$ cat src/rtl/dc_useq.sv
// ----------------------------------------------------------------------------
// dc_useq -- microcode sequencer with a circular return stack.
//
// Computes the next microaddress from the microcode ROM word (ma_in / mc_in),
// registers it together with the AX extension bit, and presents it as a_out.
// Supports NEXT, conditional branch, CALL/RET through a small return stack,
// instruction-decode dispatch and a level-sensitive trap.
//
// Ports
//   clk       in   1   clock, rising edge
//   rst       in   1   asynchronous active-high reset
//   hold      in   1   stall; freezes all sequencer state
//   ax        in   1   AX extension line, registered into a_out[9]
//   ma_in     in   9   next-address field from ROM
//   mc_in     in  16   ROM opcode ([15:13] op, [12:10] condition select)
//   cond      in   8   branch condition vector
//   pla_addr  in   9   dispatch address
//   trap_req  in   1   trap request
//   a_out     out 10   ROM address {ax_q, addr_q}
//   cen_out   out  1   ROM clock enable (~hold)
//   mc_out    out 16   registered executing opcode
//   mc_vld    out  1   mc_out valid
//   trap_ack  out  1   one-cycle pulse when a trap is taken
//   stk_err   out  1   sticky return-stack overflow/underflow flag
// ----------------------------------------------------------------------------
module dc_useq #(
    parameter int unsigned STACK_DEPTH = 4,
    parameter logic [8:0]  RESET_ADDR  = 9'h000,
    parameter logic [8:0]  TRAP_ADDR   = 9'h008
) (
    input  logic        clk,
    input  logic        rst,
    input  logic        hold,
    input  logic        ax,
    input  logic [8:0]  ma_in,
    input  logic [15:0] mc_in,
    input  logic [7:0]  cond,
    input  logic [8:0]  pla_addr,
    input  logic        trap_req,
    output logic [9:0]  a_out,
    output logic        cen_out,
    output logic [15:0] mc_out,
    output logic        mc_vld,
    output logic        trap_ack,
    output logic        stk_err
);

    localparam int unsigned AW    = 9;
    localparam int unsigned MW    = 16;
    localparam int unsigned PTR_W = $clog2(STACK_DEPTH);
    localparam int unsigned CNT_W = PTR_W + 1;

    localparam logic [2:0] OP_NEXT = 3'b000;
    localparam logic [2:0] OP_BRC  = 3'b001;
    localparam logic [2:0] OP_CALL = 3'b010;
    localparam logic [2:0] OP_RET  = 3'b011;
    localparam logic [2:0] OP_DISP = 3'b100;

    // Sequencer state
    logic [AW-1:0]    r_addr;
    logic             r_ax;
    logic [AW-1:0]    r_stack [STACK_DEPTH];
    logic [PTR_W-1:0] r_wp;      // next slot to write; top of stack is r_wp-1
    logic [CNT_W-1:0] r_cnt;
    logic [MW-1:0]    r_mc;
    logic             r_vld;
    logic             r_ack;
    logic             r_err;
    logic             r_first;   // no unheld edge seen since reset

    // Decode / next-address wires
    logic [2:0]       w_op;
    logic [2:0]       w_sel;
    logic [AW-1:0]    w_next_addr;
    logic [AW-1:0]    w_link;
    logic [AW-1:0]    w_ret_addr;
    logic [PTR_W-1:0] w_wp_dec;
    logic             w_full;
    logic             w_empty;
    logic             w_push;
    logic             w_pop;
    logic             w_set_err;

    assign w_op       = mc_in[15:13];
    assign w_sel      = mc_in[12:10];
    assign w_link     = AW'(ma_in + AW'(1));
    assign w_wp_dec   = PTR_W'(r_wp - PTR_W'(1));
    assign w_ret_addr = r_stack[w_wp_dec];
    assign w_full     = (r_cnt == CNT_W'(STACK_DEPTH));
    assign w_empty    = (r_cnt == '0);

    // Next-address selection; a trap overrides the opcode and leaves the stack alone
    always_comb begin
        w_next_addr = ma_in;
        w_push      = 1'b0;
        w_pop       = 1'b0;
        w_set_err   = 1'b0;
        if (trap_req) begin
            w_next_addr = TRAP_ADDR;
        end else begin
            case (w_op)
                OP_BRC: begin
                    w_next_addr = {ma_in[8:1], ma_in[0] | cond[w_sel]};
                end
                OP_CALL: begin
                    w_push      = 1'b1;
                    w_set_err   = w_full;
                    w_next_addr = ma_in;
                end
                OP_RET: begin
                    if (w_empty) begin
                        w_set_err   = 1'b1;
                        w_next_addr = RESET_ADDR;
                    end else begin
                        w_pop       = 1'b1;
                        w_next_addr = w_ret_addr;
                    end
                end
                OP_DISP: begin
                    w_next_addr = pla_addr;
                end
                default: begin
                    w_next_addr = ma_in;
                end
            endcase
        end
    end

    // Sequencer registers; everything freezes while hold is high
    always_ff @(posedge clk or posedge rst) begin
        if (rst) begin
            r_addr  <= RESET_ADDR;
            r_ax    <= 1'b0;
            r_wp    <= '0;
            r_cnt   <= '0;
            r_mc    <= '0;
            r_vld   <= 1'b0;
            r_ack   <= 1'b0;
            r_err   <= 1'b0;
            r_first <= 1'b1;
            for (int i = 0; i < STACK_DEPTH; i++) begin
                r_stack[i] <= '0;
            end
        end else if (!hold) begin
            r_addr  <= w_next_addr;
            r_ax    <= ax;
            r_first <= 1'b0;
            r_ack   <= trap_req;
            if (trap_req) begin
                r_vld <= 1'b0;
            end else begin
                r_mc  <= mc_in;
                r_vld <= ~r_first;
            end
            if (w_set_err) begin
                r_err <= 1'b1;
            end
            // Full stack: the write slot is the oldest entry, so it is overwritten
            if (w_push) begin
                r_stack[r_wp] <= w_link;
                r_wp          <= PTR_W'(r_wp + PTR_W'(1));
                if (!w_full) begin
                    r_cnt <= CNT_W'(r_cnt + CNT_W'(1));
                end
            end
            if (w_pop) begin
                r_wp  <= w_wp_dec;
                r_cnt <= CNT_W'(r_cnt - CNT_W'(1));
            end
        end else begin
            r_ack <= 1'b0;
        end
    end

    assign a_out    = {r_ax, r_addr};
    assign cen_out  = ~hold;
    assign mc_out   = r_mc;
    assign mc_vld   = r_vld;
    assign trap_ack = r_ack;
    assign stk_err  = r_err;

endmodule

$ cat config.mk
export PLATFORM = ihp-sg13g2
export DESIGN_NAME = dc_useq
export DESIGN_NICKNAME = d
export VERILOG_FILES = /design/src/rtl/dc_useq.sv
export SDC_FILE = /design/constraint.sdc
export NUM_CORES = 1
export LEC_CHECK = 0
export ABC_AREA = 1
export BUFFER_PORTS_ARGS = -buffer_cell sg13g2_buf_2
export CORE_ASPECT_RATIO = 0.8
export CORE_MARGIN = 20
export CORE_UTILIZATION = 49
export CTS_CLUSTER_DIAMETER = 200
export CTS_CLUSTER_SIZE = 6
export DETAILED_ROUTE_END_ITERATION = 16
export HOLD_SLACK_MARGIN = 0.08
export PLACE_DENSITY = 0.74
export SYNTH_ARGS = -nofsm -noshare
export SYNTH_HDL_FRONTEND = slang
export SYNTH_SLANG_ARGS = --single-unit
$ cat constraint.sdc
create_clock -name clk -period 1.5 [get_ports clk]
set_input_delay 0.15 -clock clk [delete_from_list [all_inputs] [get_ports clk]]
set_output_delay 0.15 -clock clk [all_outputs]
set_load 0.02 [all_outputs]
==> Word-level counts from Yosys, hierarchy flattened <==
Index checks and enable logic that the tools add are counted.
{ "op_classes": {"addsub": 5, "n_lt_le_gt_ge": 4, "n_eq_ne": 6, "n_mux": 26, "bitwise_logic": 6, "n_reduce_logical": 8} }
{ "op_table": {"columns": ["operator", "n"], "rows": [
  ["2-to-1 mux 9 bit", 5],
  ["bitwise mux 36 bit", 1],
  ["case mux 9 bit (3 select lines)", 1],
  ["binary-select mux 9 bit (select 2 bit)", 1],
  ["demux 9 bit (select 2 bit)", 1],
  ["2-to-1 mux 1 bit", 10],
  ["adder 9 x 1 -> 9 bit, second input constant", 1],
  ["2-to-1 mux 3 bit", 3],
  ["AND reduction 2 bit", 4],
  ["equality test 3 x 2 -> 1 bit, second input constant", 2],
  ["equality test 3 bit, second input constant", 2],
  ["greater-or-equal comparator 3 bit, second input constant", 2],
  ["inverter 2 -> 3 bit", 2],
  ["< comparator 3 x 4 -> 1 bit, second input constant", 1],
  ["2-to-1 mux 2 bit", 2],
  ["adder 3 x 1 -> 3 bit, second input constant", 1],
  ["binary-select mux 1 bit (select 3 bit)", 1],
  ["equality test 3 x 1 -> 1 bit, second input constant", 1],
  ["logical NOT 3 bit", 1],
  ["< comparator 3 x 1 -> 1 bit, second input constant", 1],
  ["inverter 1 bit", 3],
  ["AND reduction 3 bit", 1],
  ["subtractor 3 x 1 -> 3 bit, second input constant", 1],
  ["adder 2 x 1 -> 2 bit, second input constant", 1],
  ["other kinds (6)", 6]
]} }
{ "word_totals": {"regBits": 71, "inputBits": 47, "elab_cells": 68} }

==> Longest topological paths before layout <==
Gate-level depths: netlist of run 1.
{ "logic_depth": {"depth_word": 8, "depth_mapped": 10} }

==> Worst setup path after synthesis of run 1 <==
OpenSTA, ideal clock, no wires.
{ "synth_path": {"kind": "register -> register", "from": "register r_wp[1]", "to": "register r_stack[10] (netlist bit)", "arrival_time_ps": 944, "setup_slack_ps": 434, "stages_incl_launch_ff": 7, "n_path_buf": 1, "period_less_slack_ps": 1066, "cell_sequence": "dfrbpq_1 > inv_1 > nor2_1 > inv_1 > nor2_2 > buf_8 > mux2_1"} }
{ "synth_between": {"elab_chain_cells": 6, "word_cells_on_any_way": 7} }
{ "synth_rtl": {"columns": ["element", "line", "source"], "rows": [
  ["start, declared", "63", "logic [PTR_W-1:0] r_wp;"],
  ["start signal, assigned", "161", "r_wp <= PTR_W'(r_wp + PTR_W'(1));"],
  ["start signal, assigned", "167", "r_wp <= w_wp_dec;"],
  ["inverter 2 -> 3 bit (not written as such) *", "160", "r_stack[r_wp] <= w_link;"],
  ["greater-or-equal comparator 3 bit (not written as such) / < comparator 3 x 1 -> 1 bit (equally long branches)", "160", null],
  ["logical AND 1 bit (not written as such)", "160", null],
  ["2-to-1 mux 9 bit (not written as such)", "160", null],
  ["demux 9 bit (select 2 bit) *", "160", null],
  ["bitwise mux 36 bit *", "160", null],
  ["end signal, assigned by index", "160", null],
  ["end, declared", "62", "logic [AW-1:0] r_stack [STACK_DEPTH];"]
]} }
Mark *: on every way between the ends. The rest lies on a longest branch, timed or not.
A chain may end at the register's enable or synchronous reset.

==> Final worst setup path of run 1 <==
{ "layout_path": {"from": "input ma_in[0]", "to": "register r_stack[35] (netlist bit)"} }
{ "layout_between": {"elab_chain_cells": 2} }
{ "layout_rtl": {"columns": ["element", "line", "source"], "rows": [
  ["start, declared", "35", "input logic [8:0] ma_in,"],
  ["adder 9 x 1 -> 9 bit", "86", "assign w_link = AW'(ma_in + AW'(1));"],
  ["bitwise mux 36 bit", "160", null]
]} }
Every way passes these cells.

==> impl_metrics.json, run 1 <==
{
  "yosysTopAreaCellShare": 0.5682,
  "finalSetupViolCount": 0,
  "finish.utilization": 0.6525,
  "fin_cells": 485,
  "antenna_found_initial": 0,
  "synth_warnings": 1,
  "portBuffers": 76,
  "worst-path-buf-inv": 3,
  "nets": 525,
  "clk_latency_ns": 0.34,
  "max_freq_ghz": 0.7419,
  "start_util": 0.5191,
  "setup-tns-final_ns": 0,
  "fp.coreArea_um2": 11790,
  "maxCapViolCount": 0,
  "via_per_inst": 6.120,
  "synth.avg_cell_area_um2": 18.06,
  "finClkSkew_ns": 0.008913,
  "grt_pass1_wl_um": 20810,
  "hp-class": "in2reg",
  "ys.flop_type": "dfrbpq_1",
  "layout-drive-gt1-share": 0.2330,
  "area_growth_pct": 25.70,
  "cpPeakStageDelay_ns": 0.34,
  "drv_fanout": 1,
  "numCtsBuffers": 17,
  "grt_pass1_vias": 3032,
  "cts-root-buf": "buf_4",
  "min_period_ns": 1.348,
  "netlist_top_cells_area": "dfrbpq_1 57%, mux2_1 8.3%, nand2_1 5.2%",
  "crit_type": "in2reg",
  "tritoncts": "done",
  "timing.hold.ws_ns": 0.1143,
  "wirelength_um": 13850,
  "ant_nets": 0,
  "synth_cell_types": 27,
  "slew_viol_final": 0,
  "p_per_area_nw_per_um2": 766.1,
  "worstSetupStartpointType": "input port",
  "grt_overflow": 0,
  "rows": 25,
  "status": "finished with violations",
  "r2r_slack_ns": 0.32,
  "endpoint_kind": "flop",
  "synth.most_common_cell": "dfrbpq_1",
  "metal4_wirelength_um": 181,
  "first_pass_iters": 4,
  "clock_sinks": 71,
  "clock_path_buffers": 2,
  "dp_cells": 438,
  "tap_cells": 0,
  "tightest_slew_ns": 0.2531,
  "p_total_mw": 5.895,
  "synth_top_area_cell": "dfrbpq_1",
  "grt_max_degree": 17,
  "num_antenna_cells": 0,
  "finalCritPeriodShare": 0.8986,
  "drt-initial-drc-count": 140,
  "wl_per_cell_um": 28.55,
  "drt-metal2-wl_um": 6846,
  "grt_use_total": 0.08097,
  "fp.dieH_um": 140.0,
  "drc": 0,
  "finalWeightedCongestion": 0.4960,
  "path_clk_slew_ns": 0.03,
  "crit_path_frequent_cell": "nand3_1",
  "rsz0062_at_grt": "no",
  "crit_fanout": 6,
  "ys_ff_latch": 71,
  "synth_area_um2": 6122,
  "dieArea_um2": 23090,
  "critical_path.slowest_cell": "dlygate4sd3_1",
  "maxSlewHeadroom": 0.8991,
  "metal3_length_um": 6818,
  "vdd_ir_drop_max_mv": 10.75,
  "num_vias": 2968,
  "synth_common_cells": "71 x dfrbpq_1, 44 x nand2_1, 32 x nor2_1, 30 x a21oi_1, 28 x mux2_1",
  "p_leak_nw": 312.0,
  "crit_chain": "dlygate4sd3_1 > buf_2 > nand2_2 > nor3_2 > nand3_1 > nor2b_2 > nand3_1 > buf_4 > nand3_1 > nand2_1",
  "fp.dieW_um": 165.0,
  "cp.required_ns": 1.71,
  "postSynthCellCount": 339,
  "io_pins": 77,
  "violations": "max-fanout violations",
  "path_delay_family": "simple AND/OR/NAND/NOR gates",
  "cts.htree.levels": 4,
  "crit_arrival_ns": 1.56,
  "final-hold-violation-count": 0,
  "ys_seq_area_frac": 0.5682,
  "syn_nets": 386,
  "dp_hpwl_um": 10160
}
flip-flops by register name, indices dropped and copies added (netlist names), 2 cells and up:
signal / flops
mc_out: 16
r_addr: 9
r_cnt: 3
r_stack: 36
r_wp: 2
per-stage QoR:
step / setup WS, ns / area, um2
finish: 0.1521 / 7695
global route: 0.07489 / 7695
CTS: 0.1228 / 7680
detailed placement: 0.1465 / 6913
global placement: 0.2440 / 6913
floorplan: 0.4337 / 6124
power breakdown:
| part | internal (mW) | switching, mW | total [mW] |
|---|---|---|---|
| Combinational | 0.451 | 0.590 | 1.04 |
| Clock | 0.821 | 0.520 | 1.34 |
| Sequential | 3.30 | 0.215 | 3.51 |
worst reg2reg max path, stage delays in order (launching register included):
cell	delay [ns]
dfrbpq_1	0.22
inv_1	0.05
nor2_1	0.14
buf_1	0.22
nand2_1	0.09
o21ai_1	0.05
nor2_1	0.05
nor2_1	0.06
nor2_1	0.06
nand2_1	0.04
nand2_1	0.05
nand2_1	0.04
logic make-up (layout without fill, tap and decap cells):
logic type | after synthesis | after routing | synth area share
DFF | 71 | 71 | 0.5682
buffers and inverters | 38 | 184 | 0.05010
and+or+nand+nor | 117 | 117 | 0.1556
AOI/OAI and AO/OA | 75 | 75 | 0.1193
muxes | 28 | 28 | 0.08300
xor gates and xnor gates | 10 | 10 | 0.02371
layout make-up:
class,instances,area (um2)
sequential,71,3478
clock buffer,17,391.9
timing repair buffer,130,1276
clock inverter,9,48.99
inverter,28,163.3
fill,567,4099
multi-input combinational,230,2337
repair_timing:
item                                    CTS  global route
hold buffers                             20             0
hold endpoints to repair                 25             0
setup buffers                             0             1
resized for setup                         0             0
endpoints found under the setup margin    0             1
routing by layer:
layer | global-route usage | vias to the layer above | share of wire
Metal1 | - | 1490 | -
Metal2 | 0.1883 | 1427 | 0.49
Metal4 | 0 | 0 | 0.013
Metal5 | 0 | - | 0
Metal3 | 0.1401 | 51 | 0.49
placed cells by master, fill, tap and decap left out:
master	netlist	layout
buf_2	0	79
dfrbpq_1	71	71
nand2_1	44	44
inv_1	25	33
nor2_1	32	32
a21oi_1	30	30
buf_1	5	30
mux2_1	28	28
a22oi_1	23	23
o21ai_1	20	20
dlygate4sd3_1	0	20
buf_8	4	16
nand3_1	14	14
nor2b_1	8	8
nor2_2	7	7
xnor2_1	7	7
inv_2	2	3
nor3_1	3	3
xor2_1	3	3
nand2b_1	3	3
nand2_2	2	2
buf_4	1	2
inv_4	1	1
a21oi_2	1	1
nor3_2	1	1
nor2b_2	1	1
and2_1	1	1
nor4_1	1	1
a21o_1	1	1
path summary, 6_finish.rpt:
check / cells past startpoint / to / from
max in group asynchronous: 5 / r_stack[35] / rst
hold reg to reg: 1 / r_first / r_first
min in group asynchronous: 3 / mc_out[4] / rst
hold / removal: 4 / r_addr[3] / pla_addr[3]
setup reg to reg: 11 / r_addr[0] / r_wp[1]
setup / recovery: 10 / r_stack[35] / ma_in[0]
Power figures use the tool's default switching activity.
==> run 2, diff against run 1 <==
- CTS_BUF_LIST: unset -> sg13g2_buf_16
==> run 2 against run 1 <==
  * The flow still finishes with violations (max-fanout violations)
  * Highest routed layer unchanged
  * Sequential power about the same
  * Power up 16%
  * Fmax up 14%
  * Combinational power down 4%
  * Die area unchanged
  * Routed wire length down 4.8%
  * Critical endpoint is now r_addr[0]
  * Via count down 3.4%
  * First-iteration DRC count down 5.7%
  * Hold slack better by 0.019 ns
  * Critical path depth up 1
  * Clock power up 72%
  * Sequential cell count unchanged
==> impl_metrics.json, run 2 (synthesized netlist as in run 1, its figures left out) <==
{
  "max_freq_ghz": 0.8421,
  "cp.required_ns": 1.59,
  "setup-tns-final_ns": 0,
  "tap_cells": 0,
  "tightest_slew_ns": 0.2499,
  "grt_max_degree": 17,
  "grt_overflow": 0,
  "pre_cts_slack_ns": 0.1465,
  "regMostFlops": "r_stack",
  "vdd_ir_drop_max_mv": 21.61,
  "final_cell_mix": "79 x buf_2, 71 x dfrbpq_1, 44 x nand2_1",
  "cts.htree.levels": 4,
  "path_clk_slew_ns": 0.02,
  "wl_per_cell_um": 28.41,
  "final-hold-violation-count": 0,
  "maxSlewHeadroom": 0.9003,
  "cts-root-buf": "buf_16",
  "fill_cells": 570,
  "io_pins": 77,
  "tritoncts": "done",
  "first_pass_iters": 4,
  "finish.utilization": 0.6557,
  "ant_nets": 0,
  "clock_sinks": 71,
  "r2r_slack_ns": 0.31,
  "r2r.worst_path.cells": 11,
  "dp_cells": 438,
  "antenna_found_initial": 0,
  "status": "finished with violations",
  "clk_latency_ns": 0.21,
  "violations": "max-fanout violations",
  "rows": 25,
  "num_vias": 2866,
  "finalWeightedCongestion": 0.4960,
  "layout_commonest_cell": "buf_2",
  "finalSetupViolCount": 0,
  "num_antenna_cells": 0,
  "maxCapViolCount": 0,
  "crit_fanout": 7,
  "hold_path_depth": 2,
  "dp_hpwl_um": 10160,
  "drv_fanout": 1,
  "p_per_area_nw_per_um2": 882.0,
  "min_period_ns": 1.188,
  "largest_reg_flops": 36,
  "via_per_inst": 6.177,
  "area_growth_pct": 26.32,
  "nets": 504,
  "clock_path_buffers": 2,
  "drc": 0,
  "finClkSkew_ns": 0.006453,
  "crit_arrival_ns": 1.28,
  "finalCritPeriodShare": 0.7917,
  "grt_pass1_wl_um": 19780,
  "p_leak_nw": 311.5,
  "slew_viol_final": 0,
  "grt_use_total": 0.07657,
  "fin_cells": 464,
  "portBuffers": 76,
  "endpoint_kind": "flop",
  "layout-drive-gt1-share": 0.2414,
  "wirelength_um": 13180,
  "dieArea_um2": 23090,
  "hp-class": "in2reg",
  "cts-hold-fix-buffers": 0,
  "grt_pass1_vias": 2923,
  "numCtsBuffers": 17,
  "p_total_mw": 6.820,
  "ctsResizeCount": 0,
  "worstSetupStartpointType": "flop",
  "crit_type": "reg2reg",
  "finalWorstSetupSlack_ns": 0.3125,
  "drt-initial-drc-count": 132,
  "fp.dieH_um": 140.0,
  "cts_setup_buffers": 0,
  "start_util": 0.5191,
  "rsz0062_at_grt": "no",
  "fp.coreArea_um2": 11790,
  "fp.dieW_um": 165.0
}
## run 2: changes by cell type in the layout (fill, tap and decap cells not counted)
cell,before,now
dlygate4sd3_1,20,0
buf_4,2,0
buf_16,0,17
buf_8,16,0
## run 2: per-stage QoR
stage | hold WS [ns] | instance area (um2)
finish | 0.1338 | 7733
global placement | 0.2747 | 6913
global route | 0.1152 | 7733
detailed placement | 0.2786 | 6913
floorplan | 0.2221 | 6124
CTS | 0.1180 | 7733
## run 2: worst paths after layout
kind                       startpoint           to
setup / recovery              r_wp[1]    r_addr[0]
min in group asynchronous         rst    mc_out[4]
max in group asynchronous         rst  r_stack[35]
setup reg to reg              r_wp[1]    r_addr[0]
hold reg to reg               r_first      r_first
hold / removal               mc_in[7]    mc_out[7]
## run 2: critical path, cell delays in order (launching register included)
cell      delay, ns
dfrbpq_1       0.22
inv_1          0.05
nor2_1         0.14
buf_1          0.22
nand2_1        0.09
o21ai_1        0.05
nor2_1         0.05
nor2_1         0.06
nor2_1         0.06
nand2_1        0.04
nand2_1        0.05
nand2_1        0.04
## run 2: layer usage
| metal | GRT usage | vias up | wire length (um) |
|---|---|---|---|
| Metal4 | 0 | 0 | 242 |
| Metal2 | 0.1737 | 1368 | 6272 |
| Metal3 | 0.1360 | 51 | 6667 |
| Metal5 | 0 | - | 0 |
| Metal1 | - | 1447 | - |
## run 2: final cells by class
| cell class | instances | area [um2] | area share |
|---|---|---|---|
| clock inverters | 9 | 48.99 | 0.006335 |
| repair buffers | 109 | 934.4 | 0.1208 |
| flip-flops and latches | 71 | 3478 | 0.4498 |
| clock buffers | 17 | 771.1 | 0.09972 |
| inverters | 28 | 163.3 | 0.02112 |
| multi-input cells | 230 | 2337 | 0.3022 |
## run 2: report_power, final
| group | switching (mW) | internal, mW | total [mW] |
|---|---|---|---|
| Combinational | 0.581 | 0.423 | 1.00 |
| Clock | 0.648 | 1.65 | 2.30 |
| Sequential | 0.214 | 3.30 | 3.52 |
| Total | 1.44 | 5.38 | 6.82 |
==> run 3, diff against run 2 <==
- ABC_AREA: 1 -> 0
- CORE_UTILIZATION: 49 -> 55
- PLACE_DENSITY: 0.74 -> 0.79
- clock period: 1.5 -> 1.2 ns (I/O delays scaled with it)
==> run 3 against run 2 <==
  * The run still ends with max-fanout violations unresolved
  * Die area is 6.4% lower
  * Hold slack got worse by 0.022 ns
  * First-iteration DRC count is 49% higher
  * Clock power up 26%
  * Final cell count decreased by 0.86%
  * Synthesized cell count decreased by 3.5%
  * Clock-buffer cell count stayed put
  * Via count up 4.7%
  * Power increased by 29%
  * Global-route usage is 1.6 points higher
  * Critical path type unchanged
  * Critical endpoint is now r_cnt[1]
  * Largest cell class unchanged
  * Highest routed layer unchanged
==> impl_metrics.json, run 3 <==
{
  "io_pins": 77,
  "fp.dieH_um": 135.5,
  "clock_path_buffers": 2,
  "grt_max_degree": 17,
  "cts.htree.levels": 4,
  "p_clk_frac": 0.328,
  "rows": 24,
  "grt_pass1_wl_um": 22060,
  "seq_power_share": 0.502,
  "max_freq_ghz": 0.9286,
  "synth_warnings": 1,
  "num_antenna_cells": 0,
  "crit_chain": "nor3_2 > nor3_1 > buf_1 > xor2_1 > nand2b_1 > a22oi_1",
  "worst-path-buf-inv": 1,
  "final_cell_mix": "86 x buf_2, 70 x dfrbpq_1, 45 x a21oi_1",
  "cpPeakStageDelay_ns": 0.25,
  "ys_seq_area_frac": 0.5544,
  "grt_use_total": 0.09273,
  "p_int_mw": 7.002,
  "critical_path.slowest_cell": "dfrbpq_1",
  "synth_area_um2": 6274,
  "p_leak_nw": 241.2,
  "layout-drive-gt1-share": 0.2543,
  "drc": 0,
  "r2r_slack_ns": 0.12,
  "min_period_ns": 1.077,
  "vdd_ir_drop_max_mv": 12.05,
  "ys_ff_latch": 71,
  "drt-initial-drc-count": 197,
  "p_per_area_nw_per_um2": 1087,
  "setup-tns-final_ns": 0,
  "fp.dieW_um": 159.4,
  "p_sw_mw": 1.824,
  "path_clk_slew_ns": 0.02,
  "crit_arrival_ns": 1.15,
  "endpoint_kind": "flop",
  "violations": "max-fanout violations",
  "first_pass_iters": 4,
  "synth.most_common_cell": "dfrbpq_1",
  "crit_fanout": 5,
  "worstSetupStartpointType": "flop",
  "maxCapViolCount": 0,
  "status": "finished with violations",
  "yosysTopAreaCellShare": 0.5544,
  "num_vias": 3002,
  "tap_cells": 0,
  "tritoncts": "done",
  "dp_hpwl_um": 10290,
  "cp.required_ns": 1.27,
  "synth_cell_types": 29,
  "drv_fanout": 1,
  "largest_reg_flops": 36,
  "layout_commonest_cell": "buf_2",
  "clk_latency_ns": 0.22,
  "wirelength_um": 14390,
  "numCtsBuffers": 17,
  "area_growth_pct": 29.47,
  "final-hold-violation-count": 0,
  "dpl_cell_area_um2": 7180,
  "finalSetupViolCount": 0,
  "synth_top_area_cell": "dfrbpq_1",
  "path_delay_family": "simple AND/OR/NAND/NOR gates",
  "finalWeightedCongestion": 0.6075,
  "antenna_found_initial": 0,
  "cts_setup_buffers": 0,
  "finClkSkew_ns": 0.01225,
  "p_comb_frac": 0.170,
  "syn_nets": 374,
  "rsz0062_at_grt": "no",
  "synth_common_cells": "71 x dfrbpq_1, 45 x a21oi_1, 40 x nor2_1, 24 x nor3_1, 22 x nand2_1",
  "ant_nets": 0,
  "start_util": 0.5810,
  "clock_sinks": 71,
  "cts-root-buf": "buf_16",
  "ys.flop_type": "dfrbpq_1",
  "regMostFlops": "r_stack",
  "hp-class": "in2reg",
  "slew_viol_final": 0,
  "nets": 500,
  "finalInstanceArea_um2": 8123,
  "netlist_top_cells_area": "dfrbpq_1 55%, a21oi_1 6.5%, mux4_1 6.1%",
  "postSynthCellCount": 327,
  "portBuffers": 76,
  "dieArea_um2": 21610,
  "maxSlewHeadroom": 0.8977,
  "wl_per_cell_um": 31.29,
  "tightest_slew_ns": 0.2565,
  "finalCritPeriodShare": 0.8974,
  "swShare": 0.2067,
  "grt_pass1_vias": 3038,
  "synth.avg_cell_area_um2": 19.19,
  "via_per_inst": 6.526,
  "fp.coreArea_um2": 10800,
  "crit_type": "reg2reg",
  "grt_overflow": 0
}
[run 3: changes by cell type after synthesis, sizes merged, moves of 11 or more]
cell   previous run  this run
a22oi            23         5
mux2             28        17
nor3              4        24
a21oi            31        45
inv              28         9
nand2            46        22
[run 3: final timing paths]
check / startpoint / endpoint / cells after the start
worst max-delay path: r_cnt[2] / r_cnt[1] / 6
worst min-delay path: mc_in[6] / mc_out[6] / 2
worst max register to register: r_cnt[2] / r_cnt[1] / 6
worst min register to register: r_stack[12] / r_stack[12] / 2
max in group asynchronous: rst / mc_out[6] / 4
min in group asynchronous: rst / r_stack[17] / 2
[run 3: repair_timing]
item,4_1_cts,5_1_grt
hold endpoints to repair,4,3
hold buffers,4,3
endpoints found under the setup margin,0,2
resized for setup,0,2
[run 3: area by class of cell]
cell class | instances | area, um2
Fill cell | 424 | 2676
Timing Repair Buffer | 127 | 1228
Sequential cell | 71 | 3480
Multi-Input combinational cell | 227 | 2544
Clock buffer | 17 | 771.1
Clock inverter | 9 | 48.99
Inverter | 9 | 50.80
[run 3: routing by layer]
metal | up-vias | GRT usage | routed length (um)
Metal4 | 0 | 0.002197 | 859
Metal5 | - | 0 | 0
Metal1 | 1475 | - | -
Metal2 | 1405 | 0.2395 | 7260
Metal3 | 122 | 0.1431 | 6273
[run 3: kinds of logic (layout without fill, tap and decap cells)]
logic type,after synthesis,count (layout),share of synthesized area
mux,27,27,0.1099
xor+xnor,13,13,0.03008
compound gates,73,73,0.1090
simple gates,114,114,0.1553
buf+inv,29,162,0.04135
flops,71,71,0.5544
[run 3: power by group through the flow]
stage | combinational, mW | sequential, mW | clock, mW
after CTS | 1.50 | 4.42 | 2.91
after detailed placement | 1.46 | 4.44 | 0
after global placement | 1.42 | 4.41 | 0
after floorplan | 0.966 | 4.41 | 0
final | 1.50 | 4.43 | 2.89
after global routing | 1.63 | 4.48 | 3.01
[run 3: through the flow]
step                hold WS, ns  worst slack [ns]  power, mW    util  std cells
floorplan                0.2101          0.007099      5.378       -        327
global placement         0.2717           0.05227      5.837  0.6648        427
detailed placement       0.2765           0.01108      5.895  0.6648        427
CTS                     0.08077            0.1155      8.829  0.7468        457
global route            0.08088          0.002656      9.114  0.7522        460
finish                   0.1120            0.1231      8.826  0.7522        460
